Note: the PDK is modified. The flow below ran on IHP SG13G2 with a modified .lib file, in which the cells' delays, pin capacitances and power were randomly rescaled. The results are therefore not those of the original IHP SG13G2. The other PDK files (.lef, .gds, wire RC) are unchanged.

### config.mk
export PLATFORM = ihp-sg13g2
export DESIGN_NAME = mem_port_arbiter_flat
export DESIGN_NICKNAME = d
export VERILOG_FILES = /design/src/rtl/mem_port_arbiter_if.sv /design/src/rtl/mem_port_arbiter.sv /design/src/flat_wrapper.sv
export SDC_FILE = /design/constraint.sdc
export NUM_CORES = 1
export LEC_CHECK = 0
export ABC_AREA = 1
export ABC_CLOCK_PERIOD_IN_PS = 1860
export BUFFER_PORTS_ARGS = -buffer_cell sg13g2_buf_2
export CELL_PAD_IN_SITES_DETAIL_PLACEMENT = 1
export CELL_PAD_IN_SITES_GLOBAL_PLACEMENT = 1
export CORE_ASPECT_RATIO = 0.75
export CORE_UTILIZATION = 39
export CTS_CLUSTER_SIZE = 8
export DETAILED_ROUTE_END_ITERATION = 10
export LIB_FILES = /design/modified/sg13g2_stdcell_typ_1p20V_25C.lib
export PLACE_DENSITY_LB_ADDON = 0.1
export SYNTH_ARGS = -nofsm -noshare
export SYNTH_HDL_FRONTEND = slang
export SYNTH_SLANG_ARGS = --single-unit
### constraint.sdc
create_clock -name clk -period 1.86 [get_ports clk]
set_input_delay 0.093 -clock clk [delete_from_list [all_inputs] [get_ports clk]]
set_output_delay 0.093 -clock clk [all_outputs]
set_load 0.005 [all_outputs]
### src/rtl/mem_port_arbiter_if.sv
// rtl/mem_port_arbiter_if.sv - requester and memory-side signal bundle for mem_port_arbiter
interface mem_port_arbiter_if;
   // fetch requester
   logic        f_req;
   logic [31:0] f_addr;
   logic        f_gnt;
   logic        f_rvalid;
   logic [31:0] f_rdata;
   logic        f_err;
   // load/store requester
   logic        d_req;
   logic        d_wren;
   logic [2:0]  d_funct3;
   logic [31:0] d_addr;
   logic [31:0] d_wdata;
   logic        d_gnt;
   logic        d_rvalid;
   logic [31:0] d_rdata;
   logic        d_err;
   // memory side
   logic [31:0] m_addr;
   logic        m_wren;
   logic [2:0]  m_funct3;
   logic [31:0] m_wdata;
   logic [31:0] m_rdata;
   // status
   logic        busy;

   // arbiter view
   modport slave (
      input  f_req, f_addr, d_req, d_wren, d_funct3, d_addr, d_wdata, m_rdata,
      output f_gnt, f_rvalid, f_rdata, f_err,
      output d_gnt, d_rvalid, d_rdata, d_err,
      output m_addr, m_wren, m_funct3, m_wdata, busy
   );

   // requester/memory view
   modport master (
      output f_req, f_addr, d_req, d_wren, d_funct3, d_addr, d_wdata, m_rdata,
      input  f_gnt, f_rvalid, f_rdata, f_err,
      input  d_gnt, d_rvalid, d_rdata, d_err,
      input  m_addr, m_wren, m_funct3, m_wdata, busy
   );
endinterface

### src/rtl/mem_port_arbiter.sv
// rtl/mem_port_arbiter.sv - shares one memory port between fetch and load/store requesters
module mem_port_arbiter #(
   parameter int MEM_LATENCY     = 1,
   parameter int MAX_DATA_STREAK = 4
) (
   input  logic               clk,
   input  logic               reset_n,
   mem_port_arbiter_if.slave  bus
);
   localparam int              SW         = (MAX_DATA_STREAK > 1) ? $clog2(MAX_DATA_STREAK + 1) : 1;
   localparam logic [SW-1:0]   STREAK_MAX = SW'(MAX_DATA_STREAK);
   localparam logic [2:0]      LAT_LAST   = 3'(MEM_LATENCY - 1);

   typedef enum logic [1:0] {
      S_IDLE   = 2'd0,
      S_ACCESS = 2'd1,
      S_RESP   = 2'd2
   } state_t;

   state_t       r_state;
   state_t       w_next_state;

   logic         r_sel_data;   // 1: data requester owns the access in flight
   logic [31:0]  r_addr;
   logic         r_wren;
   logic [2:0]   r_funct3;
   logic [31:0]  r_wdata;
   logic         r_misal;
   logic [2:0]   r_lat_cnt;
   logic [31:0]  r_rdata;
   logic [SW-1:0] r_streak;

   logic         w_force_fetch;
   logic         w_gnt_f;
   logic         w_gnt_d;
   logic         w_last;
   logic         w_d_misal;
   logic         w_f_misal;
   logic         w_access;
   logic         w_resp;

   assign w_access = (r_state == S_ACCESS);
   assign w_resp   = (r_state == S_RESP);
   assign w_last   = w_access && (r_lat_cnt == LAT_LAST);

   // Fetch gets one turn once data has starved it for MAX_DATA_STREAK grants.
   assign w_force_fetch = (MAX_DATA_STREAK != 0) && bus.f_req && (r_streak == STREAK_MAX);
   assign w_gnt_d = (r_state == S_IDLE) && bus.d_req && !w_force_fetch;
   assign w_gnt_f = (r_state == S_IDLE) && bus.f_req && (!bus.d_req || w_force_fetch);

   assign w_f_misal = (bus.f_addr[1:0] != 2'b00);

   // Alignment by access size; funct3[1:0] covers the signed and unsigned variants alike.
   always_comb begin
      w_d_misal = 1'b0;
      case (bus.d_funct3[1:0])
         2'b00:   w_d_misal = 1'b0;
         2'b01:   w_d_misal = bus.d_addr[0];
         default: w_d_misal = (bus.d_addr[1:0] != 2'b00);
      endcase
   end

   // State register.
   always_ff @(posedge clk or negedge reset_n) begin
      if (!reset_n) r_state <= S_IDLE;
      else          r_state <= w_next_state;
   end

   // Next state: grant starts an access, last latency cycle hands over to the response.
   always_comb begin
      w_next_state = r_state;
      case (r_state)
         S_IDLE:   if (w_gnt_f || w_gnt_d) w_next_state = S_ACCESS;
         S_ACCESS: if (w_last) w_next_state = S_RESP;
         S_RESP:   w_next_state = S_IDLE;
         default:  w_next_state = S_IDLE;
      endcase
   end

   // Capture the winner's payload at the grant edge; later payload changes are ignored.
   always_ff @(posedge clk or negedge reset_n) begin
      if (!reset_n) begin
         r_sel_data <= 1'b0;
         r_addr     <= 32'd0;
         r_wren     <= 1'b0;
         r_funct3   <= 3'd0;
         r_wdata    <= 32'd0;
         r_misal    <= 1'b0;
      end else if (w_gnt_d) begin
         r_sel_data <= 1'b1;
         r_addr     <= bus.d_addr;
         r_wren     <= bus.d_wren;
         r_funct3   <= bus.d_funct3;
         r_wdata    <= bus.d_wdata;
         r_misal    <= w_d_misal;
      end else if (w_gnt_f) begin
         r_sel_data <= 1'b0;
         r_addr     <= bus.f_addr;
         r_wren     <= 1'b0;
         r_funct3   <= 3'b010;
         r_wdata    <= 32'd0;
         r_misal    <= w_f_misal;
      end
   end

   // Latency counter runs 0..MEM_LATENCY-1 inside ACCESS, idle at 0 elsewhere.
   always_ff @(posedge clk or negedge reset_n) begin
      if (!reset_n)                r_lat_cnt <= 3'd0;
      else if (w_access && !w_last) r_lat_cnt <= r_lat_cnt + 3'd1;
      else                         r_lat_cnt <= 3'd0;
   end

   // Response data sampled on the last ACCESS cycle; stores and misaligned accesses return 0.
   always_ff @(posedge clk or negedge reset_n) begin
      if (!reset_n)    r_rdata <= 32'd0;
      else if (w_last) r_rdata <= (r_misal || r_wren) ? 32'd0 : bus.m_rdata;
   end

   // Data-grant streak while fetch waits; cleared whenever fetch is idle or served.
   always_ff @(posedge clk or negedge reset_n) begin
      if (!reset_n)                          r_streak <= '0;
      else if (!bus.f_req || w_gnt_f)        r_streak <= '0;
      else if (w_gnt_d && r_streak != STREAK_MAX) r_streak <= r_streak + 1'b1;
   end

   assign bus.f_gnt    = w_gnt_f;
   assign bus.d_gnt    = w_gnt_d;

   assign bus.f_rvalid = w_resp && !r_sel_data;
   assign bus.f_rdata  = bus.f_rvalid ? r_rdata : 32'd0;
   assign bus.f_err    = bus.f_rvalid && r_misal;

   assign bus.d_rvalid = w_resp && r_sel_data;
   assign bus.d_rdata  = bus.d_rvalid ? r_rdata : 32'd0;
   assign bus.d_err    = bus.d_rvalid && r_misal;

   assign bus.m_addr   = w_access ? r_addr   : 32'd0;
   assign bus.m_funct3 = w_access ? r_funct3 : 3'd0;
   assign bus.m_wdata  = w_access ? r_wdata  : 32'd0;
   assign bus.m_wren   = w_access && r_wren && !r_misal && (r_lat_cnt == 3'd0);

   assign bus.busy     = (r_state != S_IDLE);
endmodule
### src/flat_wrapper.sv
// flat-port wrapper written by rule: the top's interface ports become plain ports
module mem_port_arbiter_flat 
#(
   parameter int MEM_LATENCY     = 1,
   parameter int MAX_DATA_STREAK = 4
)
  (clk, reset_n, bus_f_req, bus_f_addr, bus_d_req, bus_d_wren, bus_d_funct3, bus_d_addr, bus_d_wdata, bus_m_rdata, bus_f_gnt, bus_f_rvalid, bus_f_rdata, bus_f_err, bus_d_gnt, bus_d_rvalid, bus_d_rdata, bus_d_err, bus_m_addr, bus_m_wren, bus_m_funct3, bus_m_wdata, bus_busy);
  mem_port_arbiter_if bus_i ();
  input  logic clk;
  input  logic reset_n;
  input wire logic [$bits(bus_i.f_req)-1:0] bus_f_req;
  input wire logic [$bits(bus_i.f_addr)-1:0] bus_f_addr;
  input wire logic [$bits(bus_i.d_req)-1:0] bus_d_req;
  input wire logic [$bits(bus_i.d_wren)-1:0] bus_d_wren;
  input wire logic [$bits(bus_i.d_funct3)-1:0] bus_d_funct3;
  input wire logic [$bits(bus_i.d_addr)-1:0] bus_d_addr;
  input wire logic [$bits(bus_i.d_wdata)-1:0] bus_d_wdata;
  input wire logic [$bits(bus_i.m_rdata)-1:0] bus_m_rdata;
  output wire logic [$bits(bus_i.f_gnt)-1:0] bus_f_gnt;
  output wire logic [$bits(bus_i.f_rvalid)-1:0] bus_f_rvalid;
  output wire logic [$bits(bus_i.f_rdata)-1:0] bus_f_rdata;
  output wire logic [$bits(bus_i.f_err)-1:0] bus_f_err;
  output wire logic [$bits(bus_i.d_gnt)-1:0] bus_d_gnt;
  output wire logic [$bits(bus_i.d_rvalid)-1:0] bus_d_rvalid;
  output wire logic [$bits(bus_i.d_rdata)-1:0] bus_d_rdata;
  output wire logic [$bits(bus_i.d_err)-1:0] bus_d_err;
  output wire logic [$bits(bus_i.m_addr)-1:0] bus_m_addr;
  output wire logic [$bits(bus_i.m_wren)-1:0] bus_m_wren;
  output wire logic [$bits(bus_i.m_funct3)-1:0] bus_m_funct3;
  output wire logic [$bits(bus_i.m_wdata)-1:0] bus_m_wdata;
  output wire logic [$bits(bus_i.busy)-1:0] bus_busy;
  assign bus_i.f_req = bus_f_req;
  assign bus_i.f_addr = bus_f_addr;
  assign bus_i.d_req = bus_d_req;
  assign bus_i.d_wren = bus_d_wren;
  assign bus_i.d_funct3 = bus_d_funct3;
  assign bus_i.d_addr = bus_d_addr;
  assign bus_i.d_wdata = bus_d_wdata;
  assign bus_i.m_rdata = bus_m_rdata;
  assign bus_f_gnt = bus_i.f_gnt;
  assign bus_f_rvalid = bus_i.f_rvalid;
  assign bus_f_rdata = bus_i.f_rdata;
  assign bus_f_err = bus_i.f_err;
  assign bus_d_gnt = bus_i.d_gnt;
  assign bus_d_rvalid = bus_i.d_rvalid;
  assign bus_d_rdata = bus_i.d_rdata;
  assign bus_d_err = bus_i.d_err;
  assign bus_m_addr = bus_i.m_addr;
  assign bus_m_wren = bus_i.m_wren;
  assign bus_m_funct3 = bus_i.m_funct3;
  assign bus_m_wdata = bus_i.m_wdata;
  assign bus_busy = bus_i.busy;
  mem_port_arbiter #(.MEM_LATENCY(MEM_LATENCY), .MAX_DATA_STREAK(MAX_DATA_STREAK)) u_core (.clk(clk), .reset_n(reset_n), .bus(bus_i));
endmodule
### ihp-sg13g2_excerpts/config.mk
# Some lines of ihp-sg13g2/config.mk
# A value set with ?= is a default, which the design's own settings replace.
export DONT_USE_CELLS += \
sg13g2_lgcp_1 \
sg13g2_sighold \
sg13g2_slgcp_1 \
sg13g2_dfrbp_2
export MIN_ROUTING_LAYER    ?= Metal2
export MAX_ROUTING_LAYER    ?= Metal5
### ihp-sg13g2_excerpts/tech.lef
# Some lines of ihp-sg13g2/lef/sg13g2_tech.lef
LAYER Metal1
  TYPE ROUTING ;
  DIRECTION HORIZONTAL ;
  PITCH 0.42 ;
  WIDTH 0.16 ;
END Metal1
LAYER Metal2
  TYPE ROUTING ;
  DIRECTION VERTICAL ;
  PITCH 0.48 ;
  WIDTH 0.20 ;
END Metal2
LAYER Metal3
  TYPE ROUTING ;
  DIRECTION HORIZONTAL ;
  PITCH 0.42 ;
  WIDTH 0.20 ;
END Metal3
LAYER Metal4
  TYPE ROUTING ;
  DIRECTION VERTICAL ;
  PITCH 0.48 ;
  WIDTH 0.20 ;
END Metal4
LAYER Metal5
  TYPE ROUTING ;
  DIRECTION HORIZONTAL ;
  PITCH 0.42 ;
  WIDTH 0.20 ;
END Metal5
# Some lines of ihp-sg13g2/lef/sg13g2_stdcell.lef
SITE CoreSite
  CLASS CORE ;
  SIZE 0.48 BY 3.78 ;
END CoreSite
### ihp-sg13g2_excerpts/setRC.tcl
# Some lines of ihp-sg13g2/setRC.tcl
# Resistance in kohm and capacitance in pF, per um of wire. Final timing uses extracted values instead.
set_layer_rc -layer Metal2 -resistance 2.53519E-03 -capacitance 1.69121E-04
set_layer_rc -layer Metal3 -resistance 1.54329E-03 -capacitance 1.82832E-04
set_layer_rc -layer Metal4 -resistance 6.31424E-04 -capacitance 1.66454E-04
set_layer_rc -layer Metal5 -resistance 6.84051E-04 -capacitance 8.57431E-05
set_wire_rc -signal -resistance 2.07259E-03 -capacitance 1.73072E-04
set_wire_rc -clock -resistance 2.48603E-03 -capacitance 1.44812E-04
### ihp-sg13g2_excerpts/modified/cells.lib
/* modified .lib: these are not the original PDK's values */
/* An excerpt, not the whole library; the values are the modified ones that the flow read. Cells:
   for some kinds of gate, the type with the most instances after synthesis of run 1. Some cells of
   the worst setup path after layout of run 1 are included. Delay tables are given for some arcs of
   that path, cut to the rows and columns near its slews and loads. The other tables are samples,
   cut to their first index points. Everything else is left out. */
/* /design/modified/sg13g2_stdcell_typ_1p20V_25C.lib (modified) */
library (sg13g2_stdcell_typ_1p20V_25C) {
  delay_model : table_lookup;
  capacitive_load_unit (1,pf);
  leakage_power_unit : "1pW";
  time_unit : "1ns";
  voltage_unit : "1V";
  nom_voltage : 1.2;
  power_lut_template (POWER_7x7ds1) {
    variable_1 : input_transition_time;
    variable_2 : total_output_net_capacitance;
  }
  lu_table_template (TIMING_DELAY_7x7ds1) {
    variable_1 : input_net_transition;
    variable_2 : total_output_net_capacitance;
  }
  power_lut_template (passive_POWER_7x1ds1) {
    variable_1 : input_transition_time;
  }
  cell (sg13g2_a21oi_1) {
    area : 9.072;
    cell_leakage_power : 44.646;
    pin (Y) {
      direction : "output";
      function : "!((A1*A2)+B1)";
      timing () {
        related_pin : "A1";
        timing_sense : negative_unate;
        timing_type : combinational;
        cell_rise (TIMING_DELAY_7x7ds1) {
          index_1 ("0.0186, 0.0966, 0.174");
          index_2 ("0.001, 0.0234");
          values ( \
            "0.0478484, 0.182277", \
            "0.0741008, 0.215385", \
            "0.0884713, 0.243221" \
          );
        }
      }
    }
    pin (A1) {
      direction : "input";
      capacitance : 0.00265225;
    }
    pin (A2) {
      direction : "input";
      capacitance : 0.00268355;
    }
    pin (B1) {
      direction : "input";
      capacitance : 0.0025329;
    }
  }
  cell (sg13g2_and2_1) {
    area : 9.072;
    cell_leakage_power : 85.3182;
    pin (X) {
      direction : "output";
      function : "(A*B)";
      timing () {
        related_pin : "A";
        timing_sense : positive_unate;
        timing_type : combinational;
        cell_rise (TIMING_DELAY_7x7ds1) {
          index_1 ("0.0186, 0.0966, 0.174");
          index_2 ("0.001, 0.0234");
          values ( \
            "0.0411044, 0.0837508", \
            "0.0610621, 0.104312", \
            "0.0741588, 0.117921" \
          );
        }
      }
    }
    pin (A) {
      direction : "input";
      capacitance : 0.00223745;
    }
    pin (B) {
      direction : "input";
      capacitance : 0.00223179;
    }
  }
  cell (sg13g2_buf_1) {
    area : 7.2576;
    cell_leakage_power : 84.9441;
    pin (X) {
      direction : "output";
      function : "A";
      timing () {
        related_pin : "A";
        timing_sense : positive_unate;
        timing_type : combinational;
        cell_fall (TIMING_DELAY_7x7ds1) {
          index_1 ("0.0966, 0.174, 0.3294, 0.6408");
          index_2 ("0.0234, 0.039, 0.0648, 0.108");
          values ( \
            "0.12508, 0.155835, 0.206382, 0.290853", \
            "0.143848, 0.174699, 0.225381, 0.309818", \
            "0.171238, 0.202006, 0.252744, 0.337209", \
            "0.208799, 0.239598, 0.290215, 0.374385" \
          );
        }
      }
    }
    pin (A) {
      direction : "input";
      capacitance : 0.00235393;
    }
  }
  cell (sg13g2_dfrbpq_1) {
    area : 48.9888;
    cell_leakage_power : 367.572;
    pin (Q) {
      direction : "output";
      function : "IQ";
      timing () {
        related_pin : "CLK";
        timing_sense : non_unate;
        timing_type : rising_edge;
        cell_rise (TIMING_DELAY_7x7ds1) {
          index_1 ("0.0186, 0.0966");
          index_2 ("0.001, 0.0234, 0.039");
          values ( \
            "0.12036, 0.170598, 0.203951", \
            "0.14929, 0.199971, 0.233413" \
          );
        }
      }
    }
    pin (CLK) {
      direction : "input";
      capacitance : 0.00274198;
      internal_power () {
        rise_power (passive_POWER_7x1ds1) {
          index_1 ("0.0186, 0.0966");
          values ( \
            "0.0086165, 0.00831519" \
          );
        }
      }
    }
    pin (D) {
      direction : "input";
      capacitance : 0.00140542;
    }
    pin (RESET_B) {
      direction : "input";
      capacitance : 0.00503579;
    }
    ff (IQ,IQN) {
      clear : "RESET_B'";
      clocked_on : "CLK";
      next_state : "D";
    }
  }
  cell (sg13g2_inv_1) {
    area : 5.4432;
    cell_leakage_power : 22.0511;
    pin (Y) {
      direction : "output";
      function : "!(A)";
      timing () {
        related_pin : "A";
        timing_sense : negative_unate;
        timing_type : combinational;
        cell_rise (TIMING_DELAY_7x7ds1) {
          index_1 ("0.0186, 0.0966");
          index_2 ("0.001, 0.0234, 0.039");
          values ( \
            "0.0176856, 0.0730113, 0.110198", \
            "0.0342567, 0.109546, 0.148214" \
          );
        }
      }
    }
    pin (A) {
      direction : "input";
      capacitance : 0.0031542;
    }
  }
  cell (sg13g2_nand2_1) {
    area : 7.2576;
    cell_leakage_power : 33.3107;
    pin (Y) {
      direction : "output";
      function : "!(A*B)";
      timing () {
        related_pin : "B";
        timing_sense : negative_unate;
        timing_type : combinational;
        cell_rise (TIMING_DELAY_7x7ds1) {
          index_1 ("0.0186, 0.0966, 0.174");
          index_2 ("0.001, 0.0234");
          values ( \
            "0.0251551, 0.0857251", \
            "0.0496248, 0.126799", \
            "0.062641, 0.159695" \
          );
        }
      }
    }
    pin (A) {
      direction : "input";
      capacitance : 0.00219331;
    }
    pin (B) {
      direction : "input";
      capacitance : 0.00226337;
    }
  }
  cell (sg13g2_nor2_1) {
    area : 7.2576;
    cell_leakage_power : 63.0219;
    pin (Y) {
      direction : "output";
      function : "!(A+B)";
      internal_power () {
        related_pin : "B";
        rise_power (POWER_7x7ds1) {
          index_1 ("0.0186, 0.0966");
          index_2 ("0.001, 0.0234");
          values ( \
            "0.0013741, 0.00163111", \
            "0.00132278, 0.0014753" \
          );
        }
      }
    }
    pin (A) {
      direction : "input";
      capacitance : 0.00294946;
    }
    pin (B) {
      direction : "input";
      capacitance : 0.00283149;
    }
  }
  cell (sg13g2_nor2_2) {
    area : 10.8864;
    pin (Y) {
      direction : "output";
      function : "!(A+B)";
      timing () {
        related_pin : "A";
        timing_sense : negative_unate;
        timing_type : combinational;
        cell_fall (TIMING_DELAY_7x7ds1) {
          index_1 ("0.0186, 0.0966");
          index_2 ("0.001, 0.0234, 0.039");
          values ( \
            "0.0165514, 0.0355718, 0.0478736", \
            "0.0342229, 0.0643762, 0.079583" \
          );
        }
      }
    }
    pin (A) {
      direction : "input";
      capacitance : 0.00562922;
    }
    pin (B) {
      direction : "input";
      capacitance : 0.00543619;
    }
  }
  cell (sg13g2_nor3_1) {
    area : 9.072;
    pin (Y) {
      direction : "output";
      function : "!(A+B+C)";
      timing () {
        related_pin : "B";
        timing_sense : negative_unate;
        timing_type : combinational;
        cell_fall (TIMING_DELAY_7x7ds1) {
          index_1 ("0.0186, 0.0966, 0.174");
          index_2 ("0.001, 0.0234");
          values ( \
            "0.0191521, 0.0537675", \
            "0.0388712, 0.0863905", \
            "0.0499702, 0.111093" \
          );
        }
      }
    }
    pin (A) {
      direction : "input";
      capacitance : 0.00292065;
    }
    pin (B) {
      direction : "input";
      capacitance : 0.00293159;
    }
    pin (C) {
      direction : "input";
      capacitance : 0.0028118;
    }
  }
  cell (sg13g2_o21ai_1) {
    area : 9.072;
    cell_leakage_power : 48.1232;
    pin (Y) {
      direction : "output";
      function : "!((A1+A2)*B1)";
      timing () {
        related_pin : "A1";
        timing_sense : negative_unate;
        timing_type : combinational;
        cell_rise (TIMING_DELAY_7x7ds1) {
          index_1 ("0.0186, 0.0966, 0.174");
          index_2 ("0.001, 0.0234");
          values ( \
            "0.0574837, 0.192319", \
            "0.0819995, 0.220188", \
            "0.0979402, 0.244038" \
          );
        }
      }
      internal_power () {
        related_pin : "B1";
        rise_power (POWER_7x7ds1) {
          index_1 ("0.0186, 0.0966, 0.174");
          index_2 ("0.001, 0.0234");
          values ( \
            "0.00113925, 0.00148473", \
            "0.00103608, 0.00132595", \
            "0.00113583, 0.00122864" \
          );
        }
      }
    }
    pin (A1) {
      direction : "input";
      capacitance : 0.00310183;
    }
    pin (A2) {
      direction : "input";
      capacitance : 0.00307335;
    }
    pin (B1) {
      direction : "input";
      capacitance : 0.00295286;
    }
  }
  cell (sg13g2_or2_1) {
    area : 9.072;
    cell_leakage_power : 83.8734;
    pin (X) {
      direction : "output";
      function : "(A+B)";
      timing () {
        related_pin : "A";
        timing_sense : positive_unate;
        timing_type : combinational;
        cell_rise (TIMING_DELAY_7x7ds1) {
          index_1 ("0.0186, 0.0966, 0.174");
          index_2 ("0.001, 0.0234");
          values ( \
            "0.032129, 0.0697344", \
            "0.0533123, 0.091216", \
            "0.0669733, 0.105372" \
          );
        }
      }
    }
    pin (A) {
      direction : "input";
      capacitance : 0.001975;
    }
    pin (B) {
      direction : "input";
      capacitance : 0.0018377;
    }
  }
}
(results with the modified .lib)
After elaboration in Yosys (flattened, before gate mapping)
Index checks and enable logic that the tools add are counted.
{"block": "word_totals", "reg_bits": 110, "inputBits": 136, "out_inout_bits": 139, "wordCells": 77}
{"block": "op_classes", "addsub": 2, "eq_ne": 7, "muxes": 24, "n_reduce_logical": 34}
{"cell": "two-way mux 32 bit", "n": 9}
{"cell": "two-way mux 3 bit", "n": 6}
{"cell": "logical AND 1 bit", "n": 15}
{"cell": "nonzero test 2 bit", "n": 5}
{"cell": "adder 3 x 1 -> 3 bit (second input constant)", "n": 2}
{"cell": "zero test 1 bit", "n": 6}
{"cell": "two-way mux 1 bit", "n": 5}
{"cell": "== test 2 x 1 -> 1 bit (second input constant)", "n": 2}
{"cell": "zero test 2 bit", "n": 2}
{"cell": "logical OR 1 bit", "n": 4}
{"cell": "two-way mux 2 bit", "n": 2}
{"cell": "case mux 2 bit (2 select lines)", "n": 1}
{"cell": "== test 3 bit (second input constant)", "n": 1}
{"cell": "zero test 3 bit", "n": 1}
{"cell": "!= test 3 bit (second input constant)", "n": 1}
{"cell": "== test 2 bit (second input constant)", "n": 1}
{"cell": "!= test 2 x 1 -> 1 bit (second input constant)", "n": 1}
{"cell": "!= test 2 bit (second input constant)", "n": 1}
{"cell": "case mux 1 bit (2 select lines)", "n": 1}
{"cell": "AND reduction 2 bit", "n": 1}

Longest topological paths before layout
Gate-level depths: netlist of run 1.
{"block": "logic_depth", "ltp_word": 7, "mapped_depth": 9, "ltp_nobuf": 8}

Least setup slack after synthesis of run 1
OpenSTA, ideal clock, no wires.
{"block": "synth_timing", "path_kind": "reg2reg", "from": "register u_core.r_state[1]", "to": "register u_core.r_rdata[10]", "setup_time_ps": 93, "arrival_ps": 641, "required_ps": 1767, "path_slack_ps": 1126, "path_stages_with_launch": 8, "n_path_buf": 4, "period_less_slack_ps": 734, "path_cell_list": "dfrbpq_1 > nand2b_1 > buf_4 > nor4_2 > buf_2 > buf_8 > buf_8 > o21ai_1"}
{"block": "synth_via", "elab_chain_len": 2}
{"element": "from (decl)", "line_no": "mem_port_arbiter.sv:20", "rtl": "state_t r_state;"}
{"element": "from (signal assigned)", "line_no": "mem_port_arbiter.sv:66", "rtl": "else r_state <= w_next_state;"}
{"element": "== test 2 x 1 -> 1 bit", "line_no": "mem_port_arbiter.sv:42", "rtl": "assign w_access = (r_state == S_ACCESS);"}
{"element": "logical AND 1 bit", "line_no": "mem_port_arbiter.sv:44", "rtl": "assign w_last = w_access && (r_lat_cnt == LAT_LAST);"}
{"element": "to (signal assigned)", "line_no": "mem_port_arbiter.sv:116", "rtl": "else if (w_last) r_rdata <= (r_misal || r_wren) ? 32'd0 : bus.m_rdata;"}
{"element": "to (decl)", "line_no": "mem_port_arbiter.sv:30", "rtl": "logic [31:0] r_rdata;"}
Every way passes these cells.
A chain may end at the register's enable or synchronous reset.

Worst setup path in the final report of run 1
{"block": "layout_timing", "from": "input port bus_f_req", "to": "register u_core.r_addr[26]"}
{"block": "layout_via", "elab_chain_len": 4, "word_cells_on_any_way": 8, "classes_between": "mux (1); reduce/logical (7)"}
{"element": "from (decl)", "line_no": "flat_wrapper.sv:11", "rtl": "input wire logic [$bits(bus_i.f_req)-1:0] bus_f_req;"}
{"element": "logical AND 1 bit", "line_no": "mem_port_arbiter.sv:47", "rtl": "assign w_force_fetch = (MAX_DATA_STREAK != 0) && bus.f_req && (r_streak == STREAK_MAX);"}
{"element": "zero test 1 bit or logical OR 1 bit (tied branches)", "line_no": "mem_port_arbiter.sv:48, mem_port_arbiter.sv:49"}
{"element": "logical AND 1 bit, on equally long branches", "line_no": "mem_port_arbiter.sv:48, mem_port_arbiter.sv:49"}
{"element": "two-way mux 32 bit or nonzero test 2 bit (tied branches)"}
{"element": "to (signal assigned)", "line_no": "mem_port_arbiter.sv:91", "rtl": "r_addr <= bus.d_addr;"}
{"element": "to (signal assigned)", "line_no": "mem_port_arbiter.sv:98", "rtl": "r_addr <= bus.f_addr;"}
{"element": "to (decl)", "line_no": "mem_port_arbiter.sv:24", "rtl": "logic [31:0] r_addr;"}
Parallel ways exist; a longest one is shown, timed or not.

Cells and area after synthesis of run 1, for the excerpt's cell types
{"cell": "nor2_1", "n": 174, "total_area_um2": 1262.8}
{"cell": "dfrbpq_1", "n": 110, "total_area_um2": 5388.8}
{"cell": "inv_1", "n": 79, "total_area_um2": 430.0}
{"cell": "o21ai_1", "n": 72, "total_area_um2": 653.2}
{"cell": "nor3_1", "n": 66, "total_area_um2": 598.8}
{"cell": "nand2_1", "n": 41, "total_area_um2": 297.6}
{"cell": "buf_1", "n": 25, "total_area_um2": 181.4}
{"cell": "nor2_2", "n": 4, "total_area_um2": 43.5}
{"cell": "a21oi_1", "n": 4, "total_area_um2": 36.3}
{"cell": "and2_1", "n": 3, "total_area_um2": 27.2}
{"cell": "or2_1", "n": 1, "total_area_um2": 9.1}
{"cell": "other types (12)", "n": 98, "total_area_um2": 1135.7}
{"cell": "all cells", "n": 677, "total_area_um2": 10064.4}

Cell delays on the worst setup path of the routed design of run 1
With extracted wires. A load is pins plus wire; the timer also models wire resistance, so a delay can differ from the table's value at that load.
{"block": "layout_launch", "path_kind": "in2reg", "input_arrival_ns": 0.0930}
{"cell": "dlygate4sd3_1", "pins": "A -> X", "edge_in_out": "fall -> fall", "input_wire_delay_ns": 0.0000, "in_slew_ns": 0.0001, "load_pF": 0.0052, "arc_delay_ns": 0.3199}
{"cell": "buf_2", "pins": "A -> X", "edge_in_out": "fall -> fall", "input_wire_delay_ns": 0.0000, "in_slew_ns": 0.0379, "load_pF": 0.0183, "arc_delay_ns": 0.0820}
{"cell": "nand2_1", "pins": "B -> Y", "edge_in_out": "fall -> rise", "input_wire_delay_ns": 0.0002, "in_slew_ns": 0.0354, "load_pF": 0.0083, "arc_delay_ns": 0.0512}
{"cell": "nor2_2", "pins": "A -> Y", "edge_in_out": "rise -> fall", "input_wire_delay_ns": 0.0001, "in_slew_ns": 0.0454, "load_pF": 0.0098, "arc_delay_ns": 0.0316}
{"cell": "nor2_1", "pins": "B -> Y", "edge_in_out": "fall -> rise", "input_wire_delay_ns": 0.0001, "in_slew_ns": 0.0212, "load_pF": 0.0149, "arc_delay_ns": 0.0832}
{"cell": "nand2_1", "pins": "A -> Y", "edge_in_out": "rise -> fall", "input_wire_delay_ns": 0.0001, "in_slew_ns": 0.0959, "load_pF": 0.0327, "arc_delay_ns": 0.1932}
{"cell": "buf_1", "pins": "A -> X", "edge_in_out": "fall -> fall", "input_wire_delay_ns": 0.0008, "in_slew_ns": 0.1844, "load_pF": 0.0420, "arc_delay_ns": 0.1819}
{"cell": "buf_1", "pins": "A -> X", "edge_in_out": "fall -> fall", "input_wire_delay_ns": 0.0008, "in_slew_ns": 0.1195, "load_pF": 0.0382, "arc_delay_ns": 0.1594}
{"cell": "nor2_1", "pins": "B -> Y", "edge_in_out": "fall -> rise", "input_wire_delay_ns": 0.0004, "in_slew_ns": 0.1090, "load_pF": 0.0046, "arc_delay_ns": 0.0587}
{"cell": "nor3_1", "pins": "B -> Y", "edge_in_out": "rise -> fall", "input_wire_delay_ns": 0.0000, "in_slew_ns": 0.0492, "load_pF": 0.0036, "arc_delay_ns": 0.0315}
{"cell": "dlygate4sd3_1", "pins": "A -> X", "edge_in_out": "fall -> fall", "input_wire_delay_ns": 0.0000, "in_slew_ns": 0.0283, "load_pF": 0.0032, "arc_delay_ns": 0.3273}
{"block": "layout_path_end", "arrival_ns": 1.6155, "required_ns": 2.0287, "path_slack_ns": 0.4132}

(results with the modified .lib)
==> results of run 1 <==
## per-layer routing
layer / track usage [%] / vias up
Metal1: - / 3102
Metal2: 30.1 / 2916
Metal3: 15.5 / 114
Metal4: 0.578 / 0
Metal5: 0 / -
## cells by family after synthesis
kind of cell / share of synthesized area (%)
flip-flops: 53.5
AND/OR/NAND/NOR: 29.1
AO/OA/AOI/OAI: 7.07
buffers and inverters: 10.3
## where the power goes
part | switching [W] | internal (W)
clock network | 0.000675 | 0.00110
logic | 0.00182 | 0.00109
registers | 0.000218 | 0.00345
total | 0.00271 | 0.00564
## state kept, by name, indices dropped and copies added, names as in the netlist
register,cells
u_core.r_state,2
u_core.r_sel_data,1
u_core.r_lat_cnt,3
u_core.r_funct3,3
u_core.r_wren,1
u_core.r_misal,1
u_core.r_addr,32
u_core.r_wdata,32
u_core.r_streak,3
u_core.r_rdata,32
## metrics by stage
stage                     util (%)  hold WS (ns)
after floorplan                  -         0.168
after global placement        50.0         0.214
after detailed placement      50.0         0.215
after CTS                     60.0      0.000202
after global routing          60.4      0.000398
final                         60.4       0.00920
## critical path, cell delays in order
cell and delay (ns):
dlygate4sd3_1 0.32, buf_2 0.08, nand2_1 0.05, nor2_2 0.03
nor2_1 0.08, nand2_1 0.19, buf_1 0.18, buf_1 0.16
nor2_1 0.06, nor3_1 0.03, dlygate4sd3_1 0.33
## final cells by class
cell class	instances	share of cell area [%]
Sequential cell	110	35.5
Timing Repair Buffer	469	32.5
Multi-Input combinational cell	440	24.0
Clock buffer	19	5.05
Inverter	81	3.00
## layout by cell type (no fill, tap or decap), types with 4 or more instances in the layout
cell           Yosys  routed
nand3_1           33      33
o21ai_1           72      72
buf_16             0      16
nor2b_1           33      33
nor2_2             4       4
inv_1             79      79
nor2_1           174     174
nand2_1           41      41
dfrbpq_1         110     110
buf_1             25      77
buf_2              6     280
nor3_1            66      66
dlygate4sd3_1      0     114
a21oi_1            4       4
## path summary, 6_finish.rpt
path / to / cells after the start / slack [ns] / from
worst max register to register: u_core.r_addr[26] / 9 / 0.49 / u_core.r_streak[0]
min in group asynchronous: u_core.r_rdata[27] / 1 / 0.05 / reset_n
worst min register to register: u_core.r_addr[15] / 2 / 0.22 / u_core.r_addr[15]
worst min-delay path: u_core.r_addr[18] / 3 / 0.009 / bus_f_addr[18]
worst max-delay path: u_core.r_addr[26] / 11 / 0.41 / bus_f_req
max in group asynchronous: u_core.r_wdata[18] / 4 / 1.21 / reset_n
==> flow_metrics.tcl, run 1 <==
set metrics [dict create \
    status "finished, violations left" \
    violations "fanout limit" \
    die_height_um 174 \
    tightest_slew_ns 0.220 \
    ios 275 \
    startpoint_type "input port" \
    syn_area_sq_mm 0.0101 \
    relSlewSlack_pct 91.2 \
    wire_per_inst_um 29.4 \
    ys_warn_count 1 \
    max-cap-violations 0 \
    drtPass1Iterations 4 \
    rsz0062_at_grt "false" \
    ant_nets 0 \
    cts_tree "built" \
    wl_metal4_um 942 \
    synth_top_cell_by_area "dfrbpq_1" \
    gp_congestion 0.555 \
    antenna_found_initial 0 \
    ys_types 23 \
    syn-num-nets 813 \
    dp.cells 986 \
    peakVddDrop_mv 6.49 \
    initial_core_util_pct 40.0 \
    arrival_ns 1.62 \
    placed_cell_area_sq_mm 0.0126 \
    via_per_inst 5.48 \
    cts.sinks 110 \
    synthCells 677 \
    rows 36 \
    hold_viol_final 0 \
    min_path_type "input port to flip-flop" \
    worstSetupEndpointType "flip-flop" \
    drv_fanout 1 \
    final-setup-viol-count 0 \
    fin_area_sq_mm 0.0152 \
    tapCellCount 0 \
    worstPathRequired_ns 2.03 \
    wl_metal2_um 19200 \
    metal3WireLength_um 12800 \
    period_share_pct 77.8 \
    register_area_sq_mm 0.00539 \
    dieArea_sq_mm 0.0384 \
    clk_latency_ns 0.26 \
    slew_violations 0 \
    final_cells 1119 \
    synthTopCellsByArea "dfrbpq_1 54%, nor2_1 13%, o21ai_1 6.5%" \
    grt_start_max_net_pins 17 \
    coreArea_sq_mm 0.0251 \
    clockRootBuffer "buf_8" \
    highest_layer "Metal4" \
    power_w 0.00835 \
    synth_common_cells "174 x nor2_1, 110 x dfrbpq_1, 79 x inv_1" \
    ys_ff_latch 110 \
    multi_input_area_sq_mm 0.00364 \
    power.density_mw_per_mm2 550 \
    totalWireLength_um 32900 \
    drive_above_1_share_pct 27.3 \
    drc_errors 0 \
    setup.worst_path.class "input port to flip-flop" \
    cts_buffer_depth 2 \
    setup-tns-final_ns 0 \
    route.vias.total 6132 \
    grt_first_pass_wirelength_um 49100 \
    dieWidth_um 220 \
    fin_skew_ns 0.00638 \
    period_minus_slack_ns 1.45 \
    drt_iter0_markers 251 \
    synth.top_cell.area_share_pct 53.5 \
    grt_pass1_vias 6631 \
    port_buffers 274 \
    cts_max_level 4 \
    dpl_worst_slack_ns 0.680 \
    cts_resized 0 \
    fmax_ghz 0.691 \
    track_usage_pct 11.2 \
    cts_hold_buf 108 \
    crit_fanout 8 \
    cts_setup_buffers 0 \
    synth_ff_type "dfrbpq_1" \
    syn_to_final_growth_pct 51.0 \
    ys_seq_area_share_pct 53.5 \
    worst_slack_ns 0.413 \
    overflow 0 \
    nets 1255 \
    leakage_nw 316 \
    hpwl_um 24100 \
    cts_buffers 17 \
    fillers 1737 \
    clk_pin_slew_ns 0.03 \
    syn_area_per_cell_sq_um 14.9 \
    num_antenna_cells 0 \
    synth.most_common_cell "nor2_1" \
]
(Power assumes the default switching activity.)
==> run 2: changes to the inputs <==
--- a/config.mk
+++ b/config.mk
@@ -6,12 +6,12 @@
 export NUM_CORES = 1
 export LEC_CHECK = 0
 export ABC_AREA = 1
-export ABC_CLOCK_PERIOD_IN_PS = 1860
+export ABC_CLOCK_PERIOD_IN_PS = 1500
 export BUFFER_PORTS_ARGS = -buffer_cell sg13g2_buf_2
 export CELL_PAD_IN_SITES_DETAIL_PLACEMENT = 1
 export CELL_PAD_IN_SITES_GLOBAL_PLACEMENT = 1
 export CORE_ASPECT_RATIO = 0.75
-export CORE_UTILIZATION = 39
+export CORE_UTILIZATION = 36
 export CTS_CLUSTER_SIZE = 8
 export DETAILED_ROUTE_END_ITERATION = 10
 export LIB_FILES = /design/modified/sg13g2_stdcell_typ_1p20V_25C.lib
==> constraint.sdc (replaced) <==
create_clock -name clk -period 1.5 [get_ports clk]
set_input_delay 0.075 -clock clk [delete_from_list [all_inputs] [get_ports clk]]
set_output_delay 0.075 -clock clk [all_outputs]
set_load 0.005 [all_outputs]
(results with the modified .lib)
==> run 2 against run 1 <==
Net effect:
- highest routed layer unchanged
- global-route usage fell by 0.56 points
- sequential share of layout area fell by 0.78 points
- the run still ends with fanout limit unresolved
- largest power group unchanged
- via count rose by 0.42%
- combinational power rose by 35%
- worst setup slack got worse by 0.34 ns
==> flow_metrics.tcl, run 2 (synthesis results as in run 1) <==
set metrics [dict create \
    dieArea_sq_mm 0.0410 \
    fillers 1860 \
    tapCellCount 0 \
    clkPwrFrac_pct 20.6 \
    peakVddDrop_mv 10.7 \
    min_path_cells 3 \
    wire_per_inst_um 28.7 \
    initial_core_util_pct 37.4 \
    final_cell_mix "281 x buf_2, 174 x nor2_1, 129 x dlygate4sd3_1" \
    startpoint_type "input port" \
    r2r.worst_path.cells 9 \
    totalWireLength_um 32900 \
    hold_viol_final 0 \
    cts_tree "built" \
    power.density_mw_per_mm2 687 \
    leakage_nw 355 \
    r2r_end "u_core.r_addr[20]" \
    final-setup-viol-count 0 \
    power_w 0.0107 \
    holdWs_ns 0.0224 \
    ios 275 \
    num_antenna_cells 0 \
    drv_fanout 1 \
    cts_buffer_depth 2 \
    gp_congestion 0.559 \
    drc_errors 0 \
    multi_input_area_sq_mm 0.00364 \
    min-delay-start "bus_f_addr[17]" \
    rows 37 \
    largestRegisters "u_core.r_addr: 32 flops, u_core.r_rdata: 32 flops, u_core.r_wdata: 32 flops" \
    nets 1283 \
    max-cap-violations 0 \
    worst_slack_ns 0.0767 \
    cts_buffers 17 \
    route.vias.total 6158 \
    ant_nets 0 \
    tightest_slew_ns 0.269 \
    worstPathRequired_ns 1.67 \
    dpl_worst_slack_ns 0.396 \
    swShare_pct 31.8 \
    cts_max_level 4 \
    coreArea_sq_mm 0.0269 \
    min_path_type "input port to flip-flop" \
    overflow 0 \
    slew_violations 0 \
    crit_fanout 8 \
    hold_path_end "u_core.r_addr[17]" \
    r2r-start "u_core.r_state[1]" \
    via_per_inst 5.37 \
    p_switching_w 0.00339 \
    drt_iter0_markers 365 \
    grt_start_max_net_pins 17 \
    register_area_sq_mm 0.00539 \
    final_common_cell "buf_2" \
    violations "fanout limit" \
    fin_area_sq_mm 0.0155 \
    period_share_pct 94.9 \
    drive_above_1_share_pct 26.7 \
    final_util_pct 57.7 \
    grt_first_pass_wirelength_um 49400 \
    relSlewSlack_pct 89.3 \
    power_frac_seq_pct 42.6 \
    drtPass1Iterations 4 \
    placed_cell_area_sq_mm 0.0127 \
    track_usage_pct 10.6 \
    clockRootBuffer "buf_8" \
    cts.sinks 110 \
    antenna_found_initial 0 \
    r2r_setup_slack_ns 0.12 \
    hpwl_um 24900 \
    fmax_ghz 0.703 \
    fin_skew_ns 0.00362 \
    dieWidth_um 228 \
    syn_to_final_growth_pct 54.4 \
    status "finished, violations left" \
    period_minus_slack_ns 1.42 \
    clk_pin_slew_ns 0.03 \
    worstSetupEndpointType "flip-flop" \
    clk_latency_ns 0.27 \
    port_buffers 274 \
    p_comb_share_pct 36.8 \
    grt_pass1_vias 6651 \
    setup.worst_path.class "input port to flip-flop" \
    die_height_um 180 \
    p_int_w 0.00729 \
    arrival_ns 1.59 \
]
run 2: cell types whose count changed in the layout (fill, tap and decap cells not counted), sizes merged:
cell | before | now
dlygate4sd3 | 114 | 129
buf | 374 | 387
run 2: per-stage QoR:
stage,setup TNS [ns],cells
after global placement,0,999
after CTS,0,1145
final,0,1147
after global routing,-0.000674,1147
after detailed placement,0,999
after floorplan,0,677
run 2: area by class of cell:
cell class	count	share of cell area, %
Sequential cell	110	34.7
Multi-Input combinational cell	440	23.4
Clock buffer	19	4.94
Inverter	81	2.93
Timing Repair Buffer	497	34.0
run 2: worst max path at each step:
stage | end | slack (ns) | startpoint | cells past startpoint
global placement | u_core.r_wdata[24] | 0.47 | u_core.r_state[1] | 8
global route | u_core.r_addr[20] | -0.0007 | bus_f_req | 12
floorplan | u_core.r_rdata[10] | 0.77 | u_core.r_state[1] | 7
CTS | u_core.r_addr[22] | 0.09 | bus_f_req | 11
finish | u_core.r_addr[20] | 0.08 | bus_f_req | 11
detailed placement | u_core.r_wdata[26] | 0.40 | u_core.r_state[1] | 8
run 2: timing repair:
item / in CTS / in global routing
hold buffers: 127 / 2
gates resized for setup: 0 / 3
setup buffers: 0 / 0
endpoints found under the setup margin: 0 / 8
hold endpoints to repair: 103 / 2
run 2: metal layers:
metal / wire length [um] / vias up / share of wire [%] / global-route usage (%)
Metal5: 0 / - / 0 / 0
Metal4: 514 / 0 / 1.6 / 0.109
Metal3: 12700 / 93 / 39 / 15.1
Metal2: 19600 / 2922 / 60 / 28.9
Metal1: - / 3143 / - / -
run 2: power groups by stage:
stage	logic (W)	registers [W]	clock network, W
6_report	0.00393	0.00455	0.00220
5_1_grt	0.00444	0.00463	0.00235
4_1_cts	0.00390	0.00455	0.00225
3_5_place_dp	0.00330	0.00457	0
3_3_place_gp	0.00316	0.00455	0
2_1_floorplan	0.00206	0.00448	0
run 2: critical path: stages:
cell,delay [ns]
dlygate4sd3_1,0.32
buf_2,0.08
nand2_1,0.06
nor2_2,0.03
nor3_2,0.11
buf_1,0.14
buf_1,0.15
buf_2,0.14
nor3_1,0.04
nor3_1,0.09
dlygate4sd3_1,0.35
==> run 3: changes to the inputs <==
--- a/config.mk
+++ b/config.mk
@@ -5,13 +5,12 @@
 export SDC_FILE = /design/constraint.sdc
 export NUM_CORES = 1
 export LEC_CHECK = 0
-export ABC_AREA = 1
 export ABC_CLOCK_PERIOD_IN_PS = 1500
 export BUFFER_PORTS_ARGS = -buffer_cell sg13g2_buf_2
 export CELL_PAD_IN_SITES_DETAIL_PLACEMENT = 1
 export CELL_PAD_IN_SITES_GLOBAL_PLACEMENT = 1
 export CORE_ASPECT_RATIO = 0.75
-export CORE_UTILIZATION = 36
+export CORE_UTILIZATION = 38
 export CTS_CLUSTER_SIZE = 8
 export DETAILED_ROUTE_END_ITERATION = 10
 export LIB_FILES = /design/modified/sg13g2_stdcell_typ_1p20V_25C.lib
(results with the modified .lib)
==> run 3 against run 2 <==
Net effect:
- hold slack got worse by 0.0062 ns
- global-route usage up 0.074 points
- maximum frequency is 0.45% higher
- sequential cell count unchanged
- routed wire length grew 0.72%
- clock-buffer cell count unchanged
- critical path depth fell by 2
- clock skew about the same
- area after synthesis is 5.3% higher
- critical endpoint unchanged
- the run still ends with fanout limit unresolved
==> flow_metrics.tcl, run 3 <==
set metrics [dict create \
    ant_nets 0 \
    ys_seq_area_share_pct 50.9 \
    synth.top_cell.area_share_pct 50.9 \
    final_cell_mix "285 x buf_2, 167 x and2_1, 123 x dlygate4sd3_1" \
    metal3WireLength_um 13600 \
    final-setup-viol-count 0 \
    synthCells 651 \
    fin_skew_ns 0.00327 \
    period_share_pct 94.5 \
    track_usage_pct 10.7 \
    hold_viol_final 0 \
    placed_cell_area_sq_mm 0.0130 \
    ys_types 30 \
    overflow 0 \
    startpoint_type "input port" \
    fin_area_sq_mm 0.0158 \
    synth.most_common_cell "and2_1" \
    port_buffers 274 \
    slew_violations 0 \
    crit_start "bus_f_req" \
    cts_max_level 4 \
    synth_common_cells "167 x and2_1, 110 x dfrbpq_1, 97 x nor2_1" \
    clk_latency_ns 0.26 \
    synth_comb_area_leader "simple AND/OR/NAND/NOR gates" \
    violations "fanout limit" \
    num_antenna_cells 0 \
    cts_tree "built" \
    final_util_pct 58.7 \
    tapCellCount 0 \
    fmax_ghz 0.706 \
    dieArea_sq_mm 0.0409 \
    tightest_slew_ns 0.309 \
    grt_start_max_net_pins 17 \
    coreArea_sq_mm 0.0269 \
    initial_core_util_pct 39.4 \
    synth_compound_area_share_pct 12.8 \
    slowest_stage "dlygate4sd3_1" \
    peakVddDrop_mv 9.67 \
    drt_iter0_markers 283 \
    synth_mux_area_share_pct 0 \
    final_common_cell "buf_2" \
    rows 37 \
    drtPass1Iterations 4 \
    clk_pin_slew_ns 0.03 \
    largestRegisters "u_core.r_addr: 32 flops, u_core.r_rdata: 32 flops, u_core.r_wdata: 32 flops" \
    r2r_end "u_core.r_addr[12]" \
    cts_buffers 17 \
    ios 275 \
    ys_ff_latch 110 \
    r2r-start "u_core.r_state[0]" \
    fillers 1788 \
    wl_metal2_um 19300 \
    antenna_found_initial 0 \
    setup.worst_path.class "input port to flip-flop" \
    period_minus_slack_ns 1.42 \
    cts.sinks 110 \
    status "finished, violations left" \
    drv_fanout 1 \
    syn_area_per_cell_sq_um 16.3 \
    ys_warn_count 1 \
    grt_first_pass_wirelength_um 49900 \
    multi_input_area_sq_mm 0.00417 \
    gp_congestion 0.542 \
    hpwl_um 24700 \
    synth_ff_type "dfrbpq_1" \
    wire_per_inst_um 29.9 \
    syn_area_sq_mm 0.0106 \
    rsz0062_at_grt "false" \
    r2r_setup_slack_ns 0.13 \
    clockRootBuffer "buf_8" \
    arrival_ns 1.58 \
    power_w 0.0106 \
    synth_top_cell_by_area "dfrbpq_1" \
    max-cap-violations 0 \
    die_height_um 180 \
    totalWireLength_um 33100 \
    wl_metal4_um 243 \
    worstPathRequired_ns 1.67 \
    register_area_sq_mm 0.00539 \
    leakage_nw 353 \
    final_cells 1106 \
    via_per_inst 5.49 \
    dp.cells 962 \
    crit_fanout 8 \
    syn_to_final_growth_pct 49.2 \
    min_path_type "input port to flip-flop" \
    route.vias.total 6068 \
    drive_above_1_share_pct 28.2 \
    power.density_mw_per_mm2 671 \
    syn-num-nets 787 \
    yosys.area_share.simple_pct 26.2 \
    cpPeakStageDelay_ns 0.37 \
    cts_buffer_depth 2 \
    r2r.worst_path.cells 8 \
    synthTopCellsByArea "dfrbpq_1 51%, and2_1 14%, nor2_1 6.6%" \
    worstSetupEndpointType "flip-flop" \
    setup-tns-final_ns 0 \
    drc_errors 0 \
    grt_pass1_vias 6750 \
    relSlewSlack_pct 87.7 \
    crit_path_cell_trace "dlygate4sd3_1 > buf_2 > and2_1 > a21oi_2 > buf_1 > buf_2 > buf_1 > a221oi_1 > dlygate4sd3_1" \
    nets 1242 \
    synthXorXnorAreaFrac_pct 0.274 \
    endpoint "u_core.r_addr[20]" \
    dieWidth_um 228 \
]
-- run 3: cell count changes in the layout (fill, tap and decap cells not counted), moves of 31 or more --
cell	before	now
a221oi_1	0	33
nor2_1	174	97
nor2b_1	33	2
nand2_1	41	6
and2_1	3	167
a21o_1	0	36
o21ai_1	72	37
inv_1	79	45
nor3_1	66	2
-- run 3: layout make-up --
class,instances,share of cell area (%)
sequential,110,34.1
timing repair buffer,492,33.0
multi-input combinational,438,26.4
clock buffer,19,4.86
inverter,47,1.71
-- run 3: timing repair --
| action | CTS | global route |
|---|---|---|
| resized for setup | 0 | 3 |
| setup buffers | 0 | 2 |
| setup endpoints to repair | 0 | 16 |
| endpoints found under the hold margin | 100 | 2 |
| hold buffers | 121 | 2 |
-- run 3: cells by family (layout without fill, tap and decap cells) --
logic type | after synthesis | count (layout)
and+or+nand+nor | 323 | 323
buffers and inverters | 103 | 558
xor gates and xnor gates | 2 | 2
AOI/OAI and AO/OA | 113 | 113
DFF | 110 | 110
-- run 3: routing by layer --
layer   global-route usage [%]  share of wire, %  vias up
Metal1                       -                 -     3127
Metal4                       0              0.73        0
Metal5                       0                 0        -
Metal2                    28.3                58     2878
Metal3                    15.8                41       63
-- run 3: worst min-delay path by stage --
stage,cells past startpoint,slack [ns],end,start
after global routing,3,0.01,u_core.r_addr[31],bus_f_addr[31]
after floorplan,1,0.13,u_core.r_streak[2],bus_f_req
after CTS,3,0.0003,u_core.r_addr[29],bus_f_addr[29]
after global placement,3,0.21,u_core.r_rdata[9],bus_m_rdata[9]
after detailed placement,3,0.22,u_core.r_rdata[20],bus_m_rdata[20]
final,3,0.02,u_core.r_addr[29],bus_f_addr[29]
-- run 3: per-stage QoR --
step	hold WS [ns]	worst slack (ns)
after floorplan	0.133	0.769
after global placement	0.213	0.448
after detailed placement	0.218	0.347
after CTS	0.000336	0.0761
after global routing	0.0130	0.0279
final	0.0162	0.0831
-- run 3: worst max-delay path, delay by kind of cell --
family / cells / cell delay, ns
compound gates: 2 / 0.18
buf+inv: 6 / 1.27
simple gates: 1 / 0.06
-- run 3: report_power, final --
| part | switching, W | internal, W |
|---|---|---|
| combinational | 0.00205 | 0.00172 |
| sequential | 0.000382 | 0.00423 |
| clock | 0.000857 | 0.00136 |
| total | 0.00329 | 0.00731 |
